File: config.mk
export PLATFORM = ihp-sg13g2
export DESIGN_NAME = verinject_injection_controller
export DESIGN_NICKNAME = d
export VERILOG_FILES = /design/src/rtl/verinject_injection_controller_pkg.sv /design/src/rtl/verinject_down_counter.sv /design/src/rtl/verinject_injection_controller.sv
export SDC_FILE = /design/constraint.sdc
export NUM_CORES = 1
export LEC_CHECK = 0
export BUFFER_PORTS_ARGS = -buffer_cell sg13g2_buf_1
export CAP_MARGIN = 20
export CORE_MARGIN = 24
export CORE_UTILIZATION = 50
export CTS_CLUSTER_DIAMETER = 80
export DETAILED_ROUTE_END_ITERATION = 10
export GPL_ROUTABILITY_DRIVEN = 0
export PLACE_DENSITY = 0.74
export SYNTH_ARGS = -nofsm -noshare
export SYNTH_HDL_FRONTEND = slang
export SYNTH_SLANG_ARGS = --single-unit
File: constraint.sdc
create_clock -name clk -period 2.09 [get_ports clk]
set_input_delay 0.1045 -clock clk [delete_from_list [all_inputs] [get_ports clk]]
set_output_delay 0.1045 -clock clk [all_outputs]
set_load 0.03 [all_outputs]
File: src/rtl/verinject_injection_controller_pkg.sv
// Shared constants for the fault-injection controller: idle broadcast value,
// FSM state encodings and a saturating increment helper.
package verinject_injection_controller_pkg;

  // No injector range ever covers this value, so it means "nothing injected".
  localparam logic [31:0] VERINJECT_IDLE_STATE = 32'hFFFF_FFFF;

  localparam logic [1:0] ST_IDLE   = 2'd0;
  localparam logic [1:0] ST_ARMED  = 2'd1;
  localparam logic [1:0] ST_INJECT = 2'd2;
  localparam logic [1:0] ST_DONE   = 2'd3;

  function automatic logic [31:0] sat_inc(input logic [31:0] value);
    return (value == '1) ? value : value + 32'd1;
  endfunction

endpackage

File: src/rtl/verinject_down_counter.sv
// Loadable down counter with synchronous clear; it stops at zero and never underflows.
module verinject_down_counter #(
  parameter int unsigned W = 32
) (
  input  logic         clk,
  input  logic         rst_n,
  input  logic         clear,
  input  logic         load,
  input  logic [W-1:0] load_value,
  input  logic         dec,
  output logic [W-1:0] count,
  output logic         zero
);

  always_ff @(posedge clk) begin
    if (!rst_n || clear) begin
      count <= '0;
    end else if (load) begin
      count <= load_value;
    end else if (dec && (count != '0)) begin
      count <= count - W'(1);
    end
  end

  assign zero = (count == '0);

endmodule

File: src/rtl/verinject_injection_controller.sv
// Sequencer for the per-register fault injectors: accepts one command, waits
// <delay> cycles, then broadcasts <target> for max(hold,1) cycles.
module verinject_injection_controller
  import verinject_injection_controller_pkg::*;
#(
  parameter int unsigned MAX_BITS   = 1024,
  parameter logic [31:0] IDLE_STATE = VERINJECT_IDLE_STATE,
  parameter int unsigned HOLD_W     = 8
) (
  input  logic              clk,
  input  logic              rst_n,
  input  logic              cfg_valid,
  output logic              cfg_ready,
  input  logic [31:0]       cfg_target,
  input  logic [31:0]       cfg_delay,
  input  logic [HOLD_W-1:0] cfg_hold,
  input  logic              abort,
  output logic [31:0]       verinject__injector_state,
  output logic              busy,
  output logic              done,
  output logic              err,
  output logic [31:0]       inject_count
);

  if (IDLE_STATE < MAX_BITS) begin : g_bad_idle
    $error("IDLE_STATE must lie outside the injectable range 0..MAX_BITS-1");
  end

  logic [1:0]        state;
  logic [31:0]       target_q;
  logic [HOLD_W-1:0] hold_q;
  logic [HOLD_W-1:0] hold_load;
  logic [31:0]       delay_count;
  logic [HOLD_W-1:0] hold_count;
  logic              delay_zero;
  logic              hold_zero;
  logic              accept;
  logic              in_range;
  logic              enter_inject;

  assign cfg_ready    = (state == ST_IDLE);
  assign busy         = (state != ST_IDLE);
  assign accept       = cfg_valid && cfg_ready && !abort;
  assign in_range     = (cfg_target < MAX_BITS);
  assign enter_inject = (state == ST_ARMED) && delay_zero && !abort;
  // A hold of zero is treated as one cycle, so the counter starts one below.
  assign hold_load    = (hold_q == '0) ? '0 : hold_q - HOLD_W'(1);

  verinject_down_counter #(.W(32)) u_delay_counter (
    .clk        (clk),
    .rst_n      (rst_n),
    .clear      (abort),
    .load       (accept && in_range),
    .load_value (cfg_delay),
    .dec        (state == ST_ARMED),
    .count      (delay_count),
    .zero       (delay_zero)
  );

  verinject_down_counter #(.W(HOLD_W)) u_hold_counter (
    .clk        (clk),
    .rst_n      (rst_n),
    .clear      (abort),
    .load       (enter_inject),
    .load_value (hold_load),
    .dec        (state == ST_INJECT),
    .count      (hold_count),
    .zero       (hold_zero)
  );

  always_ff @(posedge clk) begin
    if (!rst_n) begin
      state                     <= ST_IDLE;
      verinject__injector_state <= IDLE_STATE;
      done                      <= 1'b0;
      err                       <= 1'b0;
      inject_count              <= '0;
      target_q                  <= '0;
      hold_q                    <= '0;
    end else if (abort) begin
      state                     <= ST_IDLE;
      verinject__injector_state <= IDLE_STATE;
      done                      <= 1'b0;
      err                       <= 1'b0;
    end else begin
      case (state)
        ST_IDLE: begin
          done <= 1'b0;
          err  <= 1'b0;
          if (accept) begin
            target_q <= cfg_target;
            hold_q   <= cfg_hold;
            if (in_range) begin
              state <= ST_ARMED;
            end else begin
              state <= ST_DONE;
              done  <= 1'b1;
              err   <= 1'b1;
            end
          end
        end
        ST_ARMED: begin
          if (delay_zero) begin
            state                     <= ST_INJECT;
            verinject__injector_state <= target_q;
            inject_count              <= sat_inc(inject_count);
          end
        end
        ST_INJECT: begin
          if (hold_zero) begin
            state                     <= ST_DONE;
            verinject__injector_state <= IDLE_STATE;
            done                      <= 1'b1;
            err                       <= 1'b0;
          end
        end
        default: begin
          state <= ST_IDLE;
          done  <= 1'b0;
          err   <= 1'b0;
        end
      endcase
    end
  end

endmodule
==> results of run 1 <==
[worst register-to-register path, stage delays in order (launching register included)]
cell      delay [ns]
dfrbpq_1        0.19
nor3_1          0.25
nand4_1         0.24
nor3_1          0.12
buf_1           0.21
nand3_1         0.33
nor3_1          0.18
mux2_1          0.19
[state kept, by name (all words and copies together), names as in the netlist]
name	flops
err	1
verinject__injector_state	32
target_q	32
state	2
hold_q	8
done	1
u_delay_counter.count	32
u_hold_counter.count	8
inject_count	32
[layout make-up]
class / count / area, µm²
clock buffer: 49 / 1504
fill: 1265 / 8319
clock inverter: 12 / 65.32
tie: 148 / 1074
inverter: 80 / 435.5
multi-input combinational: 546 / 5561
timing repair buffer: 280 / 2707
sequential: 148 / 7250
[final timing paths]
| check | to | slack (ns) | cells past startpoint | startpoint |
|---|---|---|---|---|
| max | inject_count[8] | 0.25 | 7 | u_delay_counter.count[13] |
| min | u_hold_counter.count[0] | 0.17 | 3 | abort |
| max reg2reg | inject_count[8] | 0.25 | 7 | u_delay_counter.count[13] |
| min reg2reg | verinject__injector_state[14] | 0.28 | 2 | target_q[14] |
[power groups by stage]
stage          logic (mW)  clock network (mW)  registers [mW]
2_1_floorplan       0.182                   0            3.87
3_3_place_gp        0.280                   0            3.87
3_5_place_dp        0.283                   0            3.87
4_1_cts             0.369                3.32            3.84
5_1_grt             0.419                3.47            3.84
6_report            0.377                3.30            3.84
[kinds of logic (layout without fill, tap and decap cells)]
kind of cell | Yosys count | count (layout) | synth area share (%)
other cells | 1 | 148 | 0.05289
simple gates | 318 | 318 | 21.75
buf+inv | 134 | 421 | 6.598
mux | 24 | 24 | 3.173
compound gates | 168 | 168 | 11.78
xor+xnor | 36 | 36 | 3.808
flops | 148 | 148 | 52.83
[cell usage in the layout (no fill, tap or decap), types with 40 or more instances in the layout]
cell type and instances:
a21oi_1 72, buf_1 203, dfrbpq_1 148, dlygate4sd3_1 73, inv_1 92, nand2_1 61, nand3_1 40, nor2_1 50
o21ai_1 55, tiehi 148
[what timing repair did]
| item | 4_1_cts | 5_1_grt |
|---|---|---|
| endpoints found under the hold margin | 72 | 1 |
| setup endpoints to repair | 0 | 1 |
| hold buffers | 72 | 1 |
| resized for setup | 0 | 0 |
| setup buffers | 0 | 1 |
[stage by stage]
stage / util [%] / total power, mW / cell area (µm²) / std cells
after floorplan: - / 4.056 / 14790 / 976
after global placement: 58.78 / 4.147 / 15820 / 1128
after detailed placement: 58.78 / 4.152 / 15820 / 1128
after CTS: 68.98 / 7.528 / 18570 / 1261
after global routing: 69.09 / 7.736 / 18600 / 1263
final: 69.09 / 7.520 / 18600 / 1263
[routing by layer]
metal	global-route usage, %	vias up
Metal1	-	3671
Metal2	22.64	3163
Metal3	13.72	124
Metal4	0.3226	2
Metal5	0	-
==> results.sh, run 1 <==
export IMPL_status="finished, violations left"
export IMPL_violations="fanout limit"
export IMPL_fmax_mhz=544.8
export IMPL_yosysTopAreaCell="dfrbpq_1"
export IMPL_die_height_um=213.7
export IMPL_setup_violations=0
export IMPL_final_setup_skew_ns=0.006403
export IMPL_sequentialPowerShare_pct=51.1
export IMPL_drtIter0Drc=331
export IMPL_p_per_area_nw_per_um2=404.3
export IMPL_area_growth_pct=35.51
export IMPL_intPower_mw=6.278
export IMPL_cts_buffer_depth=3
export IMPL_fin_nets=1329
export IMPL_final_period_utilization_pct=87.82
export IMPL_via_count=6960
export IMPL_htreeDepth=5
export IMPL_power_leakage_nw=643.9
export IMPL_overflow=0
export IMPL_path_buf_inv=1
export IMPL_path_cells="nor3_1 -> nand4_1 -> nor3_1 -> buf_1 -> nand3_1 -> nor3_1 -> mux2_1"
export IMPL_clkPwrFrac_pct=43.9
export IMPL_die_x_um=213.7
export IMPL_maxCapViolations=0
export IMPL_wirelength_mm=30.08
export IMPL_endpoint_kind="flop"
export IMPL_dr_wl_metal3_mm=13.08
export IMPL_required_ns=2.34
export IMPL_highest_layer="Metal5"
export IMPL_clkSinkCount=148
export IMPL_yosysMostFrequentCell="dfrbpq_1"
export IMPL_rsz0062_at_grt="false"
export IMPL_crit_type="reg -> reg"
export IMPL_cts_buffers=49
export IMPL_drive_gt1_share_pct=4.830
export IMPL_post_place_ws_ns=0.2317
export IMPL_viasPerCell=5.511
export IMPL_postSynthAreaPerCell_um2=16.56
export IMPL_dpl_hpwl_mm=21.92
export IMPL_grt_max_degree=17
export IMPL_path_max_fanout=8
export IMPL_drv_slew=0
export IMPL_numPortBuffers=143
export IMPL_drv_fanout=1
export IMPL_yosysWarnings=1
export IMPL_hold_class="in -> reg"
export IMPL_worst_slew_pin_slew_ns=0.4278
export IMPL_grt_pass1_vias=7244
export IMPL_finalSetupTns_ns=0
export IMPL_metal2_length_mm=16.30
export IMPL_pwr_share_comb_pct=5.0
export IMPL_wl_per_cell_um=23.81
export IMPL_path_clk_slew_ns=0.03
export IMPL_cpPeakStageDelay_ns=0.33
export IMPL_ys_top_cells_by_area="dfrbpq_1, a21oi_1, o21ai_1"
export IMPL_syn_area_um2=13720
export IMPL_fin_crit_ns=1.835
export IMPL_antenna_found_initial=0
export IMPL_crit_path_start_kind="flop"
export IMPL_synth_main_ff_cell="dfrbpq_1"
export IMPL_wl_metal4_um=693
export IMPL_route_detailed_drc=0
export IMPL_slew_headroom_pct=82.94
export IMPL_initial_core_util_pct=50.99
export IMPL_holdWs_ns=0.1662
export IMPL_cp_arrival_ns=2.08
export IMPL_core_um2=26920
export IMPL_core_rowCount=43
export IMPL_grt_pass1_wl_mm=47.09
export IMPL_ant_nets=0
export IMPL_first_pass_iters=4
export IMPL_cts_tree="done"
export IMPL_grtUsageTotal_pct=8.917
export IMPL_hold_violations=0
export IMPL_slowest_stage="nand3_1"
export IMPL_cts_root_buffer="buf_8"
export IMPL_clock_latency_ns=0.37
export IMPL_p_sw_mw=1.241
export IMPL_layout_setup_ws_ns=0.2545
export IMPL_antenna_cells=0
export IMPL_ys_seq_area_share_pct=52.83
export IMPL_path_common_cell="nor3_1"
export IMPL_ios=144
export IMPL_synth_cell_types=33
export IMPL_ys_ff_latch=148
export IMPL_dieArea_um2=45660
export IMPL_ir_drop_mv=5.307
export IMPL_path_delay_family="simple AND/OR/NAND/NOR gates"
export IMPL_synth_commonest_cells="dfrbpq_1, inv_1, a21oi_1"
export IMPL_switching_share_pct=16.51
export IMPL_synth_cells=829
export IMPL_yosysTopAreaCellShare_pct=52.83
export IMPL_n_tap_cell=0
No activity file was read; power rests on OpenSTA's default activity.
==> inputs of run 2 (changes only) <==
--- a/config.mk
+++ b/config.mk
@@ -12,7 +12,8 @@
 export CTS_CLUSTER_DIAMETER = 80
 export DETAILED_ROUTE_END_ITERATION = 10
 export GPL_ROUTABILITY_DRIVEN = 0
-export PLACE_DENSITY = 0.74
+export PLACE_DENSITY = 0.73
 export SYNTH_ARGS = -nofsm -noshare
 export SYNTH_HDL_FRONTEND = slang
+export SYNTH_HIERARCHICAL = 1
 export SYNTH_SLANG_ARGS = --single-unit
==> results.sh, run 2 <==
export IMPL_slew_headroom_pct=81.09
export IMPL_metal2_length_mm=17.17
export IMPL_initial_core_util_pct=51.29
export IMPL_grt_max_degree=17
export IMPL_overflow=0
export IMPL_cts_buffer_depth=3
export IMPL_maxCapViolations=0
export IMPL_wl_metal4_um=523
export IMPL_fin_nets=1367
export IMPL_cp_arrival_ns=2.19
export IMPL_crit_path_start_kind="flop"
export IMPL_viasPerCell=5.550
export IMPL_htreeDepth=5
export IMPL_drv_slew=0
export IMPL_yosysWarnings=5
export IMPL_stdcell_area_um2=19300
export IMPL_grt_pass1_wl_mm=48.45
export IMPL_ir_drop_mv=18.35
export IMPL_pwr_share_comb_pct=5.3
export IMPL_hold_violations=0
export IMPL_cts_root_buffer="buf_8"
export IMPL_status="finished, violations left"
export IMPL_layout_setup_ws_ns=0.1481
export IMPL_drive_gt1_share_pct=6.610
export IMPL_final_common_cell="buf_1"
export IMPL_multi_input_area_um2=6693
export IMPL_ios=144
export IMPL_yosysMostFrequentCell="dfrbpq_1"
export IMPL_total_power_mw=7.533
export IMPL_endpoint_kind="flop"
export IMPL_path_clk_slew_ns=0.03
export IMPL_postSynthAreaPerCell_um2=16.74
export IMPL_clock_latency_ns=0.37
export IMPL_sequentialPowerShare_pct=51.0
export IMPL_ys_seq_area_share_pct=50.02
export IMPL_n_tap_cell=0
export IMPL_hold_class="in -> reg"
export IMPL_final_setup_skew_ns=0.005268
export IMPL_cts_tree="done"
export IMPL_core_rowCount=44
export IMPL_syn_area_um2=14500
export IMPL_ant_nets=0
export IMPL_final_cell_mix="buf_1, dfrbpq_1, tiehi"
export IMPL_p_sw_mw=1.236
export IMPL_post_route_util_pct=68.30
export IMPL_die_x_um=218.3
export IMPL_power_leakage_nw=686.2
export IMPL_synth_cells=866
export IMPL_synth_cell_types=39
export IMPL_area_growth_pct=33.16
export IMPL_n_fill_cell=1353
export IMPL_core_um2=28260
export IMPL_ys_ff_latch=148
export IMPL_wl_per_cell_um=23.73
export IMPL_dp_cells=1184
export IMPL_rsz0062_at_grt="false"
export IMPL_antenna_found_initial=0
export IMPL_grt_pass1_vias=7352
export IMPL_wirelength_mm=30.87
export IMPL_ys_top_cells_by_area="dfrbpq_1, mux2_1, o21ai_1"
export IMPL_yosysTopAreaCell="dfrbpq_1"
export IMPL_die_height_um=218.3
export IMPL_worst_slew_pin_slew_ns=0.4741
export IMPL_layout_cells_non_filler=1301
export IMPL_fmax_mhz=515.0
export IMPL_crit_type="reg -> reg"
export IMPL_drtIter0Drc=324
export IMPL_first_pass_iters=4
export IMPL_route_detailed_drc=0
export IMPL_synth_main_ff_cell="dfrbpq_1"
export IMPL_p_per_area_nw_per_um2=390.3
export IMPL_finalSetupTns_ns=0
export IMPL_cts_buffers=49
export IMPL_clkSinkCount=148
export IMPL_numPortBuffers=143
export IMPL_clkPwrFrac_pct=43.7
export IMPL_violations="fanout limit"
export IMPL_dr_wl_metal3_mm=13.18
export IMPL_place_area_um2=16780
export IMPL_drv_fanout=1
export IMPL_synth_commonest_cells="dfrbpq_1, o21ai_1, nor2_1"
export IMPL_post_place_ws_ns=0.03474
export IMPL_switching_share_pct=16.41
export IMPL_fin_crit_ns=1.942
export IMPL_setup_violations=0
export IMPL_intPower_mw=6.296
export IMPL_dieArea_um2=47640
export IMPL_seqCellArea_um2=7250
export IMPL_yosysTopAreaCellShare_pct=50.02
export IMPL_via_count=7220
export IMPL_dpl_hpwl_mm=23.40
export IMPL_final_period_utilization_pct=92.91
export IMPL_antenna_cells=0
export IMPL_holdWs_ns=0.02167
export IMPL_grtUsageTotal_pct=8.606
export IMPL_required_ns=2.34
export IMPL_path_max_fanout=6
## run 2: cell types whose count changed after synthesis, sizes merged, moves of 13 or more
| cell | previous run | this run |
|---|---|---|
| mux2 | 24 | 55 |
| nor2 | 51 | 71 |
| and4 | 5 | 18 |
| nand2 | 62 | 38 |
| nand3 | 40 | 16 |
| and2 | 31 | 59 |
| o21ai | 55 | 88 |
| inv | 80 | 24 |
| nor3 | 30 | 71 |
| or2 | 6 | 23 |
| xor2 | 19 | 5 |
| a22oi | 32 | 7 |
## run 2: cell families after synthesis
| group | share of synthesized area (%) |
|---|---|
| AND/OR/NAND/NOR | 26.76 |
| buffers and inverters | 3.930 |
| AO/OA/AOI/OAI | 11.15 |
| multiplexers | 6.885 |
| XOR/XNOR | 1.102 |
| other | 0.1502 |
| flip-flops | 50.02 |
## run 2: final timing paths
path | startpoint | to | slack, ns | cells past startpoint
setup reg to reg | u_delay_counter/count[10] | inject_count[12] | 0.15 | 10
setup / recovery | u_delay_counter/count[10] | inject_count[12] | 0.15 | 10
hold / removal | cfg_hold[1] | hold_q[1] | 0.02 | 3
hold reg to reg | inject_count[5] | inject_count[5] | 0.30 | 2
## run 2: routing by layer
| metal | vias up | share of wire, % | global-route usage (%) |
|---|---|---|---|
| Metal1 | 3897 | - | - |
| Metal5 | - | 0 | 0 |
| Metal3 | 104 | 43 | 13.24 |
| Metal4 | 0 | 1.7 | 0 |
| Metal2 | 3219 | 56 | 22.15 |
## run 2: final cells by class
cell class,instances,share of cell area [%]
flip-flops and latches,148,37.56
multi-input cells,638,34.68
repair buffers,282,13.39
clock buffers,49,7.793
tie cells,148,5.565
inverters,24,0.6768
clock inverters,12,0.3384
## run 2: power by group through the flow
stage	combinational (mW)	clock [mW]	sequential, mW
after floorplan	0.219	0	3.87
after global placement	0.331	0	3.87
after detailed placement	0.334	0	3.87
after CTS	0.397	3.32	3.84
after global routing	0.446	3.46	3.84
final	0.403	3.29	3.84
## run 2: timing repair
item                                    in CTS  in global routing
setup buffers                                0                  1
endpoints found under the setup margin       0                 24
gates resized for setup                      0                  6
hold buffers                                53                  2
endpoints found under the hold margin       53                  2
## run 2: worst max-delay path, stage by stage, from the launching register on
cell and delay [ns]:
dfrbpq_1 0.22, nor4_2 0.22, and3_1 0.18, nand4_1 0.16, inv_1 0.08, nor2b_2 0.15, and4_1 0.22, buf_1 0.16
nand2b_1 0.13, nor3_2 0.12, mux2_1 0.18
==> inputs of run 3 (changes only) <==
--- a/config.mk
+++ b/config.mk
@@ -7,6 +7,7 @@
 export LEC_CHECK = 0
 export BUFFER_PORTS_ARGS = -buffer_cell sg13g2_buf_1
 export CAP_MARGIN = 20
+export CORE_ASPECT_RATIO = 0.8
 export CORE_MARGIN = 24
 export CORE_UTILIZATION = 50
 export CTS_CLUSTER_DIAMETER = 80
==> results.sh, run 3 (same netlist as run 2, synthesis figures left out) <==
export IMPL_clkSinkCount=148
export IMPL_grt_max_degree=17
export IMPL_grt_pass1_vias=7613
export IMPL_ir_drop_mv=10.15
export IMPL_power_leakage_nw=655.7
export IMPL_core_um2=28020
export IMPL_fmax_mhz=511.7
export IMPL_n_tap_cell=0
export IMPL_layout_cells_non_filler=1317
export IMPL_cts_buffers=49
export IMPL_die_x_um=238.4
export IMPL_route_detailed_drc=0
export IMPL_crit_type="reg -> reg"
export IMPL_required_ns=2.34
export IMPL_p_sw_mw=1.241
export IMPL_dp_cells=1187
export IMPL_holdWs_ns=0.02646
export IMPL_violations="fanout limit"
export IMPL_ios=144
export IMPL_metal2_length_mm=17.06
export IMPL_core_rowCount=39
export IMPL_stdcell_area_um2=19490
export IMPL_post_route_util_pct=69.54
export IMPL_switching_share_pct=16.44
export IMPL_wirelength_mm=31.69
export IMPL_drv_fanout=1
export IMPL_final_period_utilization_pct=93.51
export IMPL_p_per_area_nw_per_um2=387.3
export IMPL_viasPerCell=5.589
export IMPL_hold_class="in -> reg"
export IMPL_grt_pass1_wl_mm=49.47
export IMPL_cts_buffer_depth=3
export IMPL_dr_wl_metal3_mm=13.93
export IMPL_drive_gt1_share_pct=6.606
export IMPL_clkPwrFrac_pct=43.6
export IMPL_antenna_found_initial=0
export IMPL_crit_path_start_kind="flop"
export IMPL_total_power_mw=7.547
export IMPL_intPower_mw=6.306
export IMPL_cp_arrival_ns=2.20
export IMPL_sequentialPowerShare_pct=50.9
export IMPL_pwr_share_comb_pct=5.5
export IMPL_cts_root_buffer="buf_8"
export IMPL_place_area_um2=16780
export IMPL_drv_slew=0
export IMPL_via_count=7361
export IMPL_slew_headroom_pct=82.63
export IMPL_cts_tree="done"
export IMPL_status="finished, violations left"
export IMPL_drtIter0Drc=386
export IMPL_dpl_hpwl_mm=24.22
export IMPL_overflow=0
export IMPL_fin_crit_ns=1.954
export IMPL_path_max_fanout=7
export IMPL_dieArea_um2=47740
export IMPL_first_pass_iters=4
export IMPL_htreeDepth=5
export IMPL_numPortBuffers=143
export IMPL_fin_nets=1383
export IMPL_grtUsageTotal_pct=8.740
export IMPL_final_setup_skew_ns=0.008740
export IMPL_setup_violations=0
export IMPL_reg2reg_slack_ns=0.14
export IMPL_ant_nets=0
export IMPL_hold_violations=0
export IMPL_worst_slew_pin_slew_ns=0.4356
export IMPL_final_cell_mix="buf_1, dfrbpq_1, tiehi"
export IMPL_wl_metal4_um=694
export IMPL_maxCapViolations=0
export IMPL_path_clk_slew_ns=0.03
export IMPL_antenna_cells=0
export IMPL_endpoint_kind="flop"
export IMPL_initial_core_util_pct=51.73
export IMPL_clock_latency_ns=0.37
export IMPL_final_common_cell="buf_1"
export IMPL_area_growth_pct=34.44
export IMPL_wl_per_cell_um=24.07
export IMPL_die_height_um=200.3
run 3: cell count changes in the layout (fill, tap and decap cells not counted), sizes merged:
cell / change
dlygate4sd3: +10
buf: +6
run 3: power by group through the flow:
| stage | Sequential (mW) | Clock, mW | Combinational (mW) |
|---|---|---|---|
| 6_report | 3.84 | 3.29 | 0.416 |
| 2_1_floorplan | 3.87 | 0 | 0.219 |
| 3_5_place_dp | 3.87 | 0 | 0.335 |
| 4_1_cts | 3.84 | 3.32 | 0.403 |
| 3_3_place_gp | 3.87 | 0 | 0.332 |
| 5_1_grt | 3.84 | 3.47 | 0.458 |
run 3: final cells by class:
type	instances	area [µm²]
multi-input cells	638	6677
flip-flops and latches	148	7250
clock inverters	12	65.32
inverters	24	134.3
fillers	1346	8535
tie cells	148	1074
repair buffers	298	2781
clock buffers	49	1504
run 3: final timing paths:
kind	to	cells after the start	startpoint
min reg2reg	u_delay_counter/count[13]	2	u_delay_counter/count[13]
max reg2reg	inject_count[21]	11	u_delay_counter/count[31]
min	target_q[29]	3	cfg_target[29]
max	inject_count[21]	11	u_delay_counter/count[31]
run 3: repair_timing:
action,4_1_cts,5_1_grt
resized for setup,0,6
endpoints found under the hold margin,56,9
hold buffers,56,9
setup buffers,2,2
setup endpoints to repair,4,48
pin swaps,1,1
run 3: stage by stage:
step | TNS, ns | setup slack [ns]
finish | 0 | 0.1356
global route | -0.07959 | -0.02473
CTS | 0 | 0.006455
detailed placement | -0.07727 | -0.05424
global placement | 0 | 0.001641
floorplan | 0 | 0.1100
run 3: layer usage:
metal	track usage (%)	share of wire (%)	vias to the layer above
Metal2	21.89	54	3316
Metal3	14.00	44	113
Metal5	0	0.035	-
Metal1	-	-	3930
Metal4	0.01856	2.2	2
run 3: critical path, stage by stage (launching register included):
cell	delay [ns]
dfrbpq_1	0.20
nor3_1	0.20
and4_1	0.22
nand4_1	0.12
buf_2	0.12
inv_2	0.05
nor2b_1	0.12
and4_2	0.27
nand3_1	0.10
buf_4	0.11
nor4_1	0.14
mux2_1	0.20
